<file path="config.mk">
export PLATFORM = ihp-sg13g2
export DESIGN_NAME = d5m_cfg_sequencer_flat
export DESIGN_NICKNAME = d
export VERILOG_FILES = /design/src/rtl/d5m_cfg_sequencer_if.sv /design/src/rtl/d5m_cfg_sequencer.sv /design/src/flat_wrapper.sv
export SDC_FILE = /design/constraint.sdc
export NUM_CORES = 1
export LEC_CHECK = 0
export ABC_AREA = 0
export BUFFER_PORTS_ARGS = -buffer_cell sg13g2_buf_2
export CAP_MARGIN = 10
export CORE_MARGIN = 20
export CORE_UTILIZATION = 40
export CTS_CLUSTER_DIAMETER = 30
export CTS_CLUSTER_SIZE = 4
export DETAILED_ROUTE_END_ITERATION = 7
export PLACE_DENSITY = 0.69
export REMOVE_ABC_BUFFERS = 1
export SYNTH_ARGS = -nofsm -noshare
export SYNTH_HDL_FRONTEND = slang
export SYNTH_SLANG_ARGS = --single-unit
</file>
<file path="constraint.sdc">
create_clock -name clk -period 2.2 [get_ports clk]
set_input_delay 0.22 -clock clk [delete_from_list [all_inputs] [get_ports clk]]
set_output_delay 0.22 -clock clk [all_outputs]
set_load 0.005 [all_outputs]
</file>
<file path="src/rtl/d5m_cfg_sequencer_if.sv">
// -----------------------------------------------------------------------------
// d5m_cfg_sequencer_if
//
// Bundles the two handshakes of the D5M configuration sequencer:
//   - runtime update request (upd_*): register writes requested after boot
//   - I2C write engine (wr_*): one 24-bit {reg, data} word per transaction
//
// Signals:
//   upd_valid  runtime write request
//   upd_addr   runtime register address
//   upd_data   runtime register data
//   upd_ready  runtime request accepted this cycle
//   wr_valid   word offered to the I2C engine
//   wr_dev     I2C device write address
//   wr_word    {reg[7:0], data[15:0]} to the engine
//   wr_ready   engine accepts the word
//   wr_done    one-cycle pulse, transaction finished
//   wr_nack    qualifies wr_done; an ACK slot was missed
//
// Modports:
//   master  the sequencer side
//   slave   the requester / engine side
// -----------------------------------------------------------------------------
interface d5m_cfg_sequencer_if;
    logic        upd_valid;
    logic [7:0]  upd_addr;
    logic [15:0] upd_data;
    logic        upd_ready;
    logic        wr_valid;
    logic [7:0]  wr_dev;
    logic [23:0] wr_word;
    logic        wr_ready;
    logic        wr_done;
    logic        wr_nack;

    modport master (
        input  upd_valid, upd_addr, upd_data, wr_ready, wr_done, wr_nack,
        output upd_ready, wr_valid, wr_dev, wr_word
    );

    modport slave (
        output upd_valid, upd_addr, upd_data, wr_ready, wr_done, wr_nack,
        input  upd_ready, wr_valid, wr_dev, wr_word
    );
endinterface

</file>
<file path="src/rtl/d5m_cfg_sequencer.sv">
// -----------------------------------------------------------------------------
// d5m_cfg_sequencer
//
// Walks the external D5M boot-register table and hands each {reg, data} word
// to the single I2C write engine, waiting for completion and retrying NACKed
// writes. After the table is done it forwards runtime register updates
// (exposure, gains) to the same engine.
//
// Build option:
//   D5M_CFG_RETRY_EN  defined   -> a NACKed word is re-issued up to MAX_RETRY
//                                  times before being abandoned.
//                     undefined -> any NACK abandons the word at once; no retry
//                                  counter exists and MAX_RETRY has no effect.
//
// Parameters:
//   NUM_REGS    boot-table entries (indices 0..NUM_REGS-1, max 32)
//   DEV_ADDR    I2C device write address driven on wr_dev
//   MAX_RETRY   retries per word after a NACK (1..7)
//   GAP_CYCLES  idle cycles after every completed write (>= 1)
//
// Ports:
//   clk        system clock
//   rst        synchronous active-high reset
//   start      one-cycle pulse, re-runs the boot table from index 0
//   tbl_index  boot-table entry being read
//   tbl_data   {reg, data} of entry tbl_index (combinational from the table)
//   bus        update request and I2C engine handshakes (master side)
//   busy       sequencer is neither idle nor finished
//   cfg_done   boot table finished, sticky until start or rst
//   cfg_err    sticky, a word was abandoned after its retries
// -----------------------------------------------------------------------------
module d5m_cfg_sequencer #(
    parameter int unsigned NUM_REGS   = 25,
    parameter logic [7:0]  DEV_ADDR   = 8'hBA,
    parameter int unsigned MAX_RETRY  = 3,
    parameter logic [15:0] GAP_CYCLES = 16'd500
) (
    input  logic                        clk,
    input  logic                        rst,
    input  logic                        start,
    output logic [4:0]                  tbl_index,
    input  logic [23:0]                 tbl_data,
    d5m_cfg_sequencer_if.master         bus,
    output logic                        busy,
    output logic                        cfg_done,
    output logic                        cfg_err
);

    localparam logic [2:0] IDLE      = 3'd0;
    localparam logic [2:0] FETCH     = 3'd1;
    localparam logic [2:0] ISSUE     = 3'd2;
    localparam logic [2:0] WAIT      = 3'd3;
    localparam logic [2:0] GAP       = 3'd4;
    localparam logic [2:0] DONE      = 3'd5;
    localparam logic [2:0] UPD_ISSUE = 3'd6;
    localparam logic [2:0] UPD_WAIT  = 3'd7;

    localparam logic [4:0]  LAST_IDX = 5'(NUM_REGS - 1);
    localparam logic [15:0] GAP_LAST = GAP_CYCLES - 16'd1;

    logic [2:0]  state;
    logic [2:0]  state_next;
    logic [15:0] gap_cnt;
    logic        in_upd;      // current word came from a runtime update
    logic        wr_valid_q;
    logic [23:0] wr_word_q;

    logic        wait_st;
    logic        nack_seen;
    logic        can_retry;
    logic        gap_end;
    logic        upd_accept;

    function automatic logic is_busy(input logic [2:0] s);
        return !(s == IDLE || s == DONE);
    endfunction

    function automatic logic is_issue(input logic [2:0] s);
        return (s == ISSUE || s == UPD_ISSUE);
    endfunction

    assign wait_st    = (state == WAIT) || (state == UPD_WAIT);
    assign nack_seen  = wait_st && bus.wr_done && bus.wr_nack;
    assign gap_end    = (state == GAP) && (gap_cnt == GAP_LAST);
    // start outranks a pending update, so ready is withheld whenever start is high
    assign upd_accept = (state == DONE) && !start && bus.upd_valid;

`ifdef D5M_CFG_RETRY_EN
    logic [2:0] retry_cnt;

    assign can_retry = (retry_cnt < 3'(MAX_RETRY));

    always_ff @(posedge clk) begin
        if (rst) begin
            retry_cnt <= 3'd0;
        end else if (state == FETCH || upd_accept) begin
            retry_cnt <= 3'd0;
        end else if (nack_seen && can_retry) begin
            retry_cnt <= retry_cnt + 3'd1;
        end
    end
`else
    // MAX_RETRY has no effect in this build
    logic unused_max_retry;
    assign unused_max_retry = ^(3'(MAX_RETRY));
    assign can_retry        = 1'b0;
`endif

    always_comb begin
        state_next = state;
        case (state)
            IDLE:  state_next = FETCH;
            FETCH: state_next = ISSUE;
            ISSUE: begin
                if (bus.wr_ready) state_next = WAIT;
            end
            UPD_ISSUE: begin
                if (bus.wr_ready) state_next = UPD_WAIT;
            end
            WAIT: begin
                if (bus.wr_done) begin
                    state_next = (bus.wr_nack && can_retry) ? ISSUE : GAP;
                end
            end
            UPD_WAIT: begin
                if (bus.wr_done) begin
                    state_next = (bus.wr_nack && can_retry) ? UPD_ISSUE : GAP;
                end
            end
            GAP: begin
                if (gap_end) begin
                    state_next = (in_upd || tbl_index == LAST_IDX) ? DONE : FETCH;
                end
            end
            DONE: begin
                if (start) begin
                    state_next = FETCH;
                end else if (bus.upd_valid) begin
                    state_next = UPD_ISSUE;
                end
            end
            default: state_next = IDLE;
        endcase
    end

    always_ff @(posedge clk) begin
        if (rst) begin
            state      <= IDLE;
            busy       <= 1'b0;
            wr_valid_q <= 1'b0;
            wr_word_q  <= 24'd0;
            tbl_index  <= 5'd0;
            cfg_done   <= 1'b0;
            cfg_err    <= 1'b0;
            gap_cnt    <= 16'd0;
            in_upd     <= 1'b0;
        end else begin
            state <= state_next;
            // busy and wr_valid are registered from the next state so they line up with it
            busy       <= is_busy(state_next);
            wr_valid_q <= is_issue(state_next);

            case (state)
                FETCH: begin
                    wr_word_q <= tbl_data;
                    in_upd    <= 1'b0;
                end
                WAIT, UPD_WAIT: begin
                    if (nack_seen && !can_retry) cfg_err <= 1'b1;
                end
                GAP: begin
                    if (gap_end) begin
                        gap_cnt <= 16'd0;
                        if (!in_upd) begin
                            if (tbl_index == LAST_IDX) cfg_done <= 1'b1;
                            else                       tbl_index <= tbl_index + 5'd1;
                        end
                    end else begin
                        gap_cnt <= gap_cnt + 16'd1;
                    end
                end
                DONE: begin
                    if (start) begin
                        cfg_done  <= 1'b0;
                        cfg_err   <= 1'b0;
                        tbl_index <= 5'd0;
                    end else if (bus.upd_valid) begin
                        wr_word_q <= {bus.upd_addr, bus.upd_data};
                        in_upd    <= 1'b1;
                    end
                end
                default: ;
            endcase
        end
    end

    assign bus.upd_ready = upd_accept;
    assign bus.wr_valid  = wr_valid_q;
    assign bus.wr_word   = wr_word_q;
    assign bus.wr_dev    = DEV_ADDR;

endmodule

</file>
<file path="src/flat_wrapper.sv">
// flat-port wrapper written by rule: the top's interface ports become plain ports
module d5m_cfg_sequencer_flat 
#(
    parameter int unsigned NUM_REGS   = 25,
    parameter logic [7:0]  DEV_ADDR   = 8'hBA,
    parameter int unsigned MAX_RETRY  = 3,
    parameter logic [15:0] GAP_CYCLES = 16'd500
)
  (clk, rst, start, tbl_index, tbl_data, busy, cfg_done, cfg_err, bus_upd_valid, bus_upd_addr, bus_upd_data, bus_wr_ready, bus_wr_done, bus_wr_nack, bus_upd_ready, bus_wr_valid, bus_wr_dev, bus_wr_word);
  d5m_cfg_sequencer_if bus_i ();
  input  logic clk;
  input  logic rst;
  input  logic start;
  output logic [4:0] tbl_index;
  input  logic [23:0] tbl_data;
  output logic busy;
  output logic cfg_done;
  output logic cfg_err;
  input wire logic [$bits(bus_i.upd_valid)-1:0] bus_upd_valid;
  input wire logic [$bits(bus_i.upd_addr)-1:0] bus_upd_addr;
  input wire logic [$bits(bus_i.upd_data)-1:0] bus_upd_data;
  input wire logic [$bits(bus_i.wr_ready)-1:0] bus_wr_ready;
  input wire logic [$bits(bus_i.wr_done)-1:0] bus_wr_done;
  input wire logic [$bits(bus_i.wr_nack)-1:0] bus_wr_nack;
  output wire logic [$bits(bus_i.upd_ready)-1:0] bus_upd_ready;
  output wire logic [$bits(bus_i.wr_valid)-1:0] bus_wr_valid;
  output wire logic [$bits(bus_i.wr_dev)-1:0] bus_wr_dev;
  output wire logic [$bits(bus_i.wr_word)-1:0] bus_wr_word;
  assign bus_i.upd_valid = bus_upd_valid;
  assign bus_i.upd_addr = bus_upd_addr;
  assign bus_i.upd_data = bus_upd_data;
  assign bus_i.wr_ready = bus_wr_ready;
  assign bus_i.wr_done = bus_wr_done;
  assign bus_i.wr_nack = bus_wr_nack;
  assign bus_upd_ready = bus_i.upd_ready;
  assign bus_wr_valid = bus_i.wr_valid;
  assign bus_wr_dev = bus_i.wr_dev;
  assign bus_wr_word = bus_i.wr_word;
  d5m_cfg_sequencer #(.NUM_REGS(NUM_REGS), .DEV_ADDR(DEV_ADDR), .MAX_RETRY(MAX_RETRY), .GAP_CYCLES(GAP_CYCLES)) u_core (.clk(clk), .rst(rst), .start(start), .tbl_index(tbl_index), .tbl_data(tbl_data), .bus(bus_i), .busy(busy), .cfg_done(cfg_done), .cfg_err(cfg_err));
endmodule
</file>
# After elaboration in Yosys (flattened, before gate mapping)
# Cells that the tools add are included.
word_totals:
  ff_bits: 53
op_classes:
  n_reduce_logical: 21
  eq_ne: 20
  addsub: 2
  mux: 27
op_table:
  columns: ["cell", "n"]
  rows:
  - ["two-way mux 24 bit", 2]
  - ["case mux 24 bit (2 select lines)", 1]
  - ["two-way mux 3 bit", 7]
  - ["case mux 3 bit (7 select lines)", 1]
  - ["two-way mux 5 bit", 4]
  - ["== test 3 bit (second input constant)", 6]
  - ["adder 16 x 1 -> 16 bit (second input constant)", 1]
  - ["== test 16 x 9 -> 1 bit (second input constant)", 1]
  - ["two-way mux 16 bit", 1]
  - ["!= test 2 bit (second input constant)", 6]
  - ["case mux 5 bit (2 select lines)", 1]
  - ["AND reduction 5 bit", 2]
  - ["== test 3 x 2 -> 1 bit (second input constant)", 3]
  - ["two-way mux 1 bit", 7]
  - ["logical NOT 3 bit", 2]
  - ["case mux 1 bit (2 select lines)", 3]
  - ["AND reduction 3 bit", 2]
  - ["nonzero test 2 bit", 3]
  - ["adder 5 x 1 -> 5 bit (second input constant)", 1]
  - ["== test 5 bit (second input constant)", 1]
  - ["logical AND 1 bit", 5]
  - ["logical OR 1 bit", 4]
  - ["!= test 2 x 1 -> 1 bit (second input constant)", 2]
  - ["== test 3 x 1 -> 1 bit (second input constant)", 1]
  - ["other kinds (2)", 3]

# Depth between registers and ports, before layout
# Gate-level depths: netlist of the first run.
logic_depth:
  depth_word: 8
  ltp_mapped: 7
  ltp_nobuf: 5

# Least setup slack after synthesis of the first run
# No wires, ideal clock.
synth_path:
  path_type: "reg2reg"
  startpoint: "register u_core.gap_cnt[12]"
  endpoint: "register u_core.tbl_index[1]"
  slack_ns: 1.068
  n_path_buf: 0
  path_stages_with_launch: 6
  t_arrival_ns: 1.006
  setup_ns: 0.126
  path_cell_list: "dfrbpq_1 -> nor4_2 -> nand4_1 -> nor4_2 -> mux2_1 -> a21oi_1"
synth_via:
  elab_chain_len: 4
synth_lines:
  columns: ["element", "line_no", "source"]
  rows:
  - ["start, declared", "d5m_cfg_sequencer.sv:63", "logic [15:0] gap_cnt;"]
  - ["start signal, assigned", "d5m_cfg_sequencer.sv:179", "gap_cnt <= gap_cnt + 16'd1;"]
  - ["== test 16 x 9 -> 1 bit", "d5m_cfg_sequencer.sv:84", "assign gap_end = (state == GAP) && (gap_cnt == GAP_LAST);"]
  - ["logical AND 1 bit", "d5m_cfg_sequencer.sv:84", null]
  - ["!= test 2 x 1 -> 1 bit (no line)", null, null]
  - ["AND reduction 5 bit (no line)", null, null]
  - ["end signal, assigned", "d5m_cfg_sequencer.sv:176", "else tbl_index <= tbl_index + 5'd1;"]
  - ["end, declared", "d5m_cfg_sequencer.sv:41", "output logic [4:0] tbl_index,"]
# Every way passes these cells.
# A chain may end at the register's enable or synchronous reset.

# Worst setup path in the final report of the first run
layout_path:
  startpoint: "register u_core.state[2]"
  endpoint: "output bus_upd_ready"
layout_via:
  elab_chain_len: 3
layout_lines:
  columns: ["element", "line_no", "source"]
  rows:
  - ["start, declared", "d5m_cfg_sequencer.sv:61", "logic [2:0] state;"]
  - ["start signal, assigned", "d5m_cfg_sequencer.sv:158", "state <= state_next;"]
  - ["== test 3 bit", "d5m_cfg_sequencer.sv:86", "assign upd_accept = (state == DONE) && !start && bus.upd_valid;"]
  - ["logical AND 1 bit (2 in series)", "d5m_cfg_sequencer.sv:86", null]
  - ["end, declared", "flat_wrapper.sv:25", "output wire logic [$bits(bus_i.upd_ready)-1:0] bus_upd_ready;"]
# Every way passes these cells.

==> results of run 1 <==
## final timing paths
path,start,to,slack [ns],cells past startpoint
hold / removal,rst,u_core.bus.wr_word[17],0.14,2
hold reg to reg,u_core.cfg_err,u_core.cfg_err,0.30,2
setup reg to reg,u_core.state[2],u_core.bus.wr_word[6],0.70,6
setup / recovery,u_core.state[2],bus_upd_ready,0.70,4
## logic make-up (layout without fill, tap and decap cells)
logic type,after synthesis,count (layout),synth area share (%)
and+or+nand+nor,166,166,27.4
DFF,53,53,49.6
buffers and inverters,35,130,5.10
AOI/OAI and AO/OA,25,25,4.72
muxes,25,25,8.67
xor gates and xnor gates,15,15,4.16
other,2,61,0.277
## layout by cell type (no fill, tap or decap)
cell / instances
and4_1: 1
nand2_2: 1
and3_1: 2
a221oi_1: 1
buf_2: 88
and2_1: 5
a21oi_1: 14
nor2_1: 75
nor4_2: 3
xnor2_1: 12
nor2b_2: 1
nor2b_1: 3
nand3_1: 4
tielo: 3
buf_1: 20
nand2b_1: 7
nor3_1: 35
nand4_1: 6
o21ai_1: 5
dfrbpq_1: 53
xor2_1: 3
inv_1: 13
buf_4: 9
a22oi_1: 2
nor4_1: 2
a21o_1: 3
nand3b_1: 5
or2_1: 3
tiehi: 58
nand2_1: 13
mux2_1: 25
## synth_stat cells, drive strengths merged
cell | n | area (um2)
inv | 10 | 54.4
buf | 25 | 212
xor2 | 3 | 43.5
nor3 | 35 | 318
nand2 | 14 | 105
nand3 | 4 | 36.3
a22oi | 2 | 21.7
o21ai | 5 | 45.4
a21oi | 14 | 127
nor2b | 4 | 39.9
dfrbpq | 53 | 2600
and2 | 5 | 45.4
xnor2 | 12 | 174
tielo | 1 | 7.26
nand4 | 6 | 65.3
a221oi | 1 | 14.5
or2 | 3 | 27.2
nand2b | 7 | 63.5
tiehi | 1 | 7.26
nor4 | 5 | 87.1
nor2 | 75 | 544
a21o | 3 | 38.1
nand3b | 5 | 63.5
mux2 | 25 | 454
and4 | 1 | 14.5
and3 | 2 | 25.4
## power groups by stage
stage	clock [mW]	combinational (mW)	sequential, mW
2_1_floorplan	0	0.150	1.47
3_3_place_gp	0	0.300	1.47
3_5_place_dp	0	0.307	1.47
4_1_cts	0.376	0.308	1.45
5_1_grt	0.408	0.346	1.46
6_report	0.358	0.306	1.45
## metal layers
layer   vias to the layer above  wire length [um]  global-route usage [%]
Metal5                        -                 0                       0
Metal4                        0               199                       0
Metal3                       42              5300                    11.1
Metal2                     1055              5120                    13.9
Metal1                     1358                 -                       -
## final cells by class
type	count	share of cell area [%]
clock buffer	9	2.00
tie	61	6.77
timing repair buffer	108	14.4
inverter	10	0.833
multi-input combinational	231	36.0
clock inverter	3	0.250
sequential	53	39.7
## metrics by stage
step | hold WS [ns] | utilization (%)
after floorplan | 0.273 | -
after global placement | 0.291 | 51.2
after detailed placement | 0.291 | 51.2
after CTS | 0.130 | 52.4
after global routing | 0.122 | 52.4
final | 0.144 | 52.4
## worst max-delay path: cells and delay by family (launching register included)
family,cells,cell delay (ns)
DFF,1,0.24
buffers and inverters,1,0.11
and+or+nand+nor,3,0.69
## sequential cells by signal (all words and copies together) (netlist names)
name and count:
u_core.cfg_done 1, u_core.tbl_index 5, u_core.bus.wr_word 24, u_core.state 3
u_core.busy 1, u_core.cfg_err 1, u_core.gap_cnt 16, u_core.in_upd 1
u_core.bus.wr_valid 1
==> out/qor.yml, run 1 <==
placed_design:
  place_ws_ns: 0.708
  port_buffers: 88
  gp_congestion: 0.594
  placedCellCount: 463
  placed_area_um2: 6390
  dp_hpwl_um: 8770
clock_network:
  tritoncts: "built"
  clk_latency_ns: 0.23
  cts_buffers: 9
  clk_path_buf_depth: 2
  clkTransAtPathRegs_ns: 0.05
  cts_setup_buffers: 0
  htreeDepth: 3
  ctsResizeCount: 0
  root_buffer: "buf_4"
  cts_hold_buf: 0
  cts.sinks: 53
routing:
  first_iter_violations: 113
  viasPerCell: 5.17
  drc: 0
  first_pass_iters: 4
  wl_per_cell_um: 22.3
  drtAntennaViolNets: 0
  vias: 2455
  totalWireLength_um: 10600
power:
  p_clk_share_pct: 16.9
  power.density_nw_per_um2: 324
  power_mw: 2.12
  p_int_mw: 1.72
  power_leakage_nw: 395
  switching_power_mw: 0.398
  peakVddDrop_uv: 2270
  p_sw_share_pct: 18.8
  seqPwrFrac_pct: 68.6
  p_comb_share_pct: 14.4
timing:
  hold_viol_final: 0
  skew_ns: 0.00657
  fin_crit_sh_pct: 68.3
  drv_fanout: 0
  min_period_ns: 1.50
  slew_violations: 0
  finalSetupTns_ns: 0
  rsz0062_at_grt: "false"
  timing.fmax_ghz: 0.666
  tightest_slew_ns: 0.409
  timing.final.ws_setup_ns: 0.698
  slew_headroom_pct: 83.7
  setup_viol: 0
setup_path:
  crit_type: "flip-flop to primary output"
  crit_arrival_ns: 1.28
  max_stage_delay_ns: 0.33
  startpoint_type: "flip-flop"
  crit_chain: "nor2b_2 > nand2_1 > nor2_1 > buf_2"
  crit_slowest_cell: "nand2_1"
  end_kind: "primary output"
  crit_fanout: 8
  critPathRequiredTime_ns: 1.98
floorplanning:
  row_count: 29
  taps: 0
  start_util_pct: 41.9
  die_w_um: 154
  die-area_um2: 23800
  io_pins: 97
  core-area_um2: 12500
  die_y_um: 154
logic_synthesis:
  yosys_warnings: 1
  synth.distinct_cells: 31
  syn-instance-count: 321
  ys_seq_area_share_pct: 49.6
  synth.avg_cell_area_um2: 16.3
  ys_ff_latch: 53
  netlist_area_um2: 5230
cells_and_area:
  area_delta_synth_final_pct: 25.0
  fin_nets: 529
  regArea_um2: 2600
  antenna_cells: 0
  fin_area_um2: 6540
  post_layout_nonfiller_instances: 475
  drive_gt1_share_pct: 21.5
  multiInputGateArea_um2: 2350
  nFillCells: 739
global_routing:
  overflow: 0
  antenna_found_initial: 0
  grt_max_degree: 9
  grt_usage_pct: 6.18
  grt_pass1_vias: 2694
  grt_pass1_wl_um: 16700
run:
  cap_violations: 0
hold_path:
  hold_path.class: "input pin to flip-flop"
status:
  status: "complete, no violations"
(Power assumes the default switching activity.)
==> inputs of run 2 (changes only) <==
==> constraint.sdc (replaced) <==
create_clock -name clk -period 1.45 [get_ports clk]
set_input_delay 0.145 -clock clk [delete_from_list [all_inputs] [get_ports clk]]
set_output_delay 0.145 -clock clk [all_outputs]
set_load 0.005 [all_outputs]
==> out/qor.yml, run 2 (synthesis results as in run 1) <==
routing:
  vias: 2446  # -0.37%
  viasPerCell: 5.12  # -0.99%
  totalWireLength_um: 10500  # -0.66%
  drt-metal2-wl_um: 5230  # +2.2%
  first_iter_violations: 79  # -30%
  routed-wl-metal4_um: 73  # -63%
  wl_per_cell_um: 22.1  # -1.3%
  drc: 0  # unchanged
  drtAntennaViolNets: 0  # unchanged
  first_pass_iters: 4  # unchanged
  routed-wl-metal3_um: 5240  # -1.0%
floorplanning:
  io_pins: 97  # unchanged
  die-area_um2: 23800  # unchanged
  row_count: 29  # unchanged
  start_util_pct: 41.9  # unchanged
  core-area_um2: 12500  # unchanged
  taps: 0  # unchanged
  die_w_um: 154  # unchanged
  die_y_um: 154  # unchanged
power:
  peakVddDrop_uv: 7320  # +220%
  power_leakage_nw: 395  # about the same
  power.density_nw_per_um2: 488  # +51%
timing:
  skew_ns: 0.00432  # -0.00225 ns
  slew_headroom_pct: 84.2  # +0.54 points
  setup_viol: 0  # unchanged
  fin_crit_sh_pct: 90.7
  rsz0062_at_grt: "false"
  hold_viol_final: 0  # unchanged
  tightest_slew_ns: 0.395  # -0.0134 ns
  min_period_ns: 1.31
  drv_fanout: 0  # unchanged
  slew_violations: 0  # unchanged
  timing.fmax_ghz: 0.761
  finalSetupTns_ns: 0  # unchanged
run:
  cap_violations: 0  # unchanged
setup_path:
  max_stage_delay_ns: 0.29  # -0.04 ns
  cp.buffers_inverters: 0  # -1
  crit_type: "flip-flop to flip-flop"
  crit_slowest_cell: "nor4_2"
  rr_endpoint: "u_core.tbl_index[1]"
  r2r_cells: 5  # -1
  cpLargestDelayFamily: "simple AND/OR/NAND/NOR gates"
  r2r_start: "u_core.state[2]"
  rrSetupSlack_ns: 0.14  # -0.56 ns
  cp_num_cells: 5  # +1
  crit_end: "u_core.tbl_index[1]"
  crit_fanout: 7  # -1
  crit_arrival_ns: 1.43  # +0.15 ns
  startpoint_type: "flip-flop"
  end_kind: "flip-flop"
  crit_chain: "nor2b_2 > nand2_1 > nor4_2 > mux2_1 > a21oi_1"
  cp-startpoint: "u_core.state[2]"
  critPathRequiredTime_ns: 1.56  # -0.42 ns
placed_design:
  placed_area_um2: 6470  # +1.3%
  dp_hpwl_um: 8700  # -0.78%
  gp_congestion: 0.599  # +0.94%
  port_buffers: 88  # unchanged
cells_and_area:
  multiInputGateArea_um2: 2360  # +0.15%
  nFillCells: 708  # -4.2%
  final_common_cell: "buf_2"
  drive_gt1_share_pct: 23.4  # +2.0 points
  final_cell_mix: "buf_2, nor2_1, tiehi, dfrbpq_1, nor3_1"
  antenna_cells: 0  # unchanged
  largest_register_ffs: 24  # unchanged
  fin_nets: 532  # +0.57%
  fin_area_um2: 6630  # +1.4%
  area_delta_synth_final_pct: 26.7
  regArea_um2: 2600  # unchanged
global_routing:
  grt_max_degree: 9  # unchanged
  grt_pass1_wl_um: 16800  # +1.0%
  grt_usage_pct: 6.23  # +0.046 points
  antenna_found_initial: 0  # unchanged
  overflow: 0  # unchanged
  grt_pass1_vias: 2727  # +1.2%
clock_network:
  root_buffer: "buf_4"
  clk_latency_ns: 0.23  # about the same
  cts_hold_buf: 0  # unchanged
  clk_path_buf_depth: 2  # unchanged
  cts_buffers: 9  # unchanged
  cts.sinks: 53  # unchanged
  clkTransAtPathRegs_ns: 0.05  # about the same
  htreeDepth: 3  # unchanged
  tritoncts: "built"
status:
  status: "complete, no violations"
hold_path:
  hold_path.class: "input pin to flip-flop"
[run 2: cell count changes in the layout (fill, tap and decap cells not counted)]
cell	previous run	this run
buf_1	20	14
buf_4	9	13
buf_2	88	91
buf_8	0	2
nand2_1	13	12
nand2_2	1	2
[run 2: worst min-delay path: stages]
cell and delay, ns:
buf_2 0.06, nand4_1 0.04, a21oi_1 0.06
[run 2: power by group]
group / internal (mW) / switching, mW
sequential: 2.15 / 0.0563
clock: 0.235 / 0.306
combinational: 0.244 / 0.241
[run 2: worst min-delay path by stage]
| stage | start | endpoint | slack, ns | cells after the start |
|---|---|---|---|---|
| 6_report | bus_wr_nack | u_core.cfg_err | 0.10 | 3 |
| 5_1_grt | rst | u_core.bus.wr_word[9] | 0.09 | 2 |
| 4_1_cts | bus_wr_nack | u_core.cfg_err | 0.09 | 3 |
| 3_5_place_dp | u_core.cfg_err | u_core.cfg_err | 0.29 | 2 |
| 3_3_place_gp | u_core.cfg_err | u_core.cfg_err | 0.28 | 2 |
| 2_1_floorplan | rst | u_core.busy | 0.20 | 1 |
[run 2: through the flow]
| stage | instances | hold slack [ns] | utilization (%) | power, mW | worst slack, ns |
|---|---|---|---|---|---|
| global placement | 465 | 0.282 | 51.9 | 2.71 | 0.198 |
| detailed placement | 465 | 0.288 | 51.9 | 2.73 | 0.129 |
| finish | 478 | 0.100 | 53.2 | 3.24 | 0.135 |
| floorplan | 355 | 0.198 | - | 2.46 | -0.00115 |
| global route | 478 | 0.0903 | 53.2 | 3.38 | 0.0530 |
| CTS | 477 | 0.0888 | 53.1 | 3.26 | 0.0675 |
[run 2: layout make-up]
class	count	area share [%]
tie cells	61	6.68
multi-input cells	231	35.6
flip-flops and latches	53	39.2
clock buffers	9	1.97
inverters	10	0.821
repair buffers	111	15.6
clock inverters	3	0.246
[run 2: routing by layer]
metal	vias to the layer above	part of all wire (%)	global-route usage (%)
Metal1	1361	-	-
Metal3	25	50	11.1
Metal4	0	0.69	0
Metal5	-	0	0
Metal2	1060	50	14.2
[run 2: timing repair]
action,CTS,global route
setup endpoints to repair,1,1
setup buffers,0,1
resized for setup,1,0
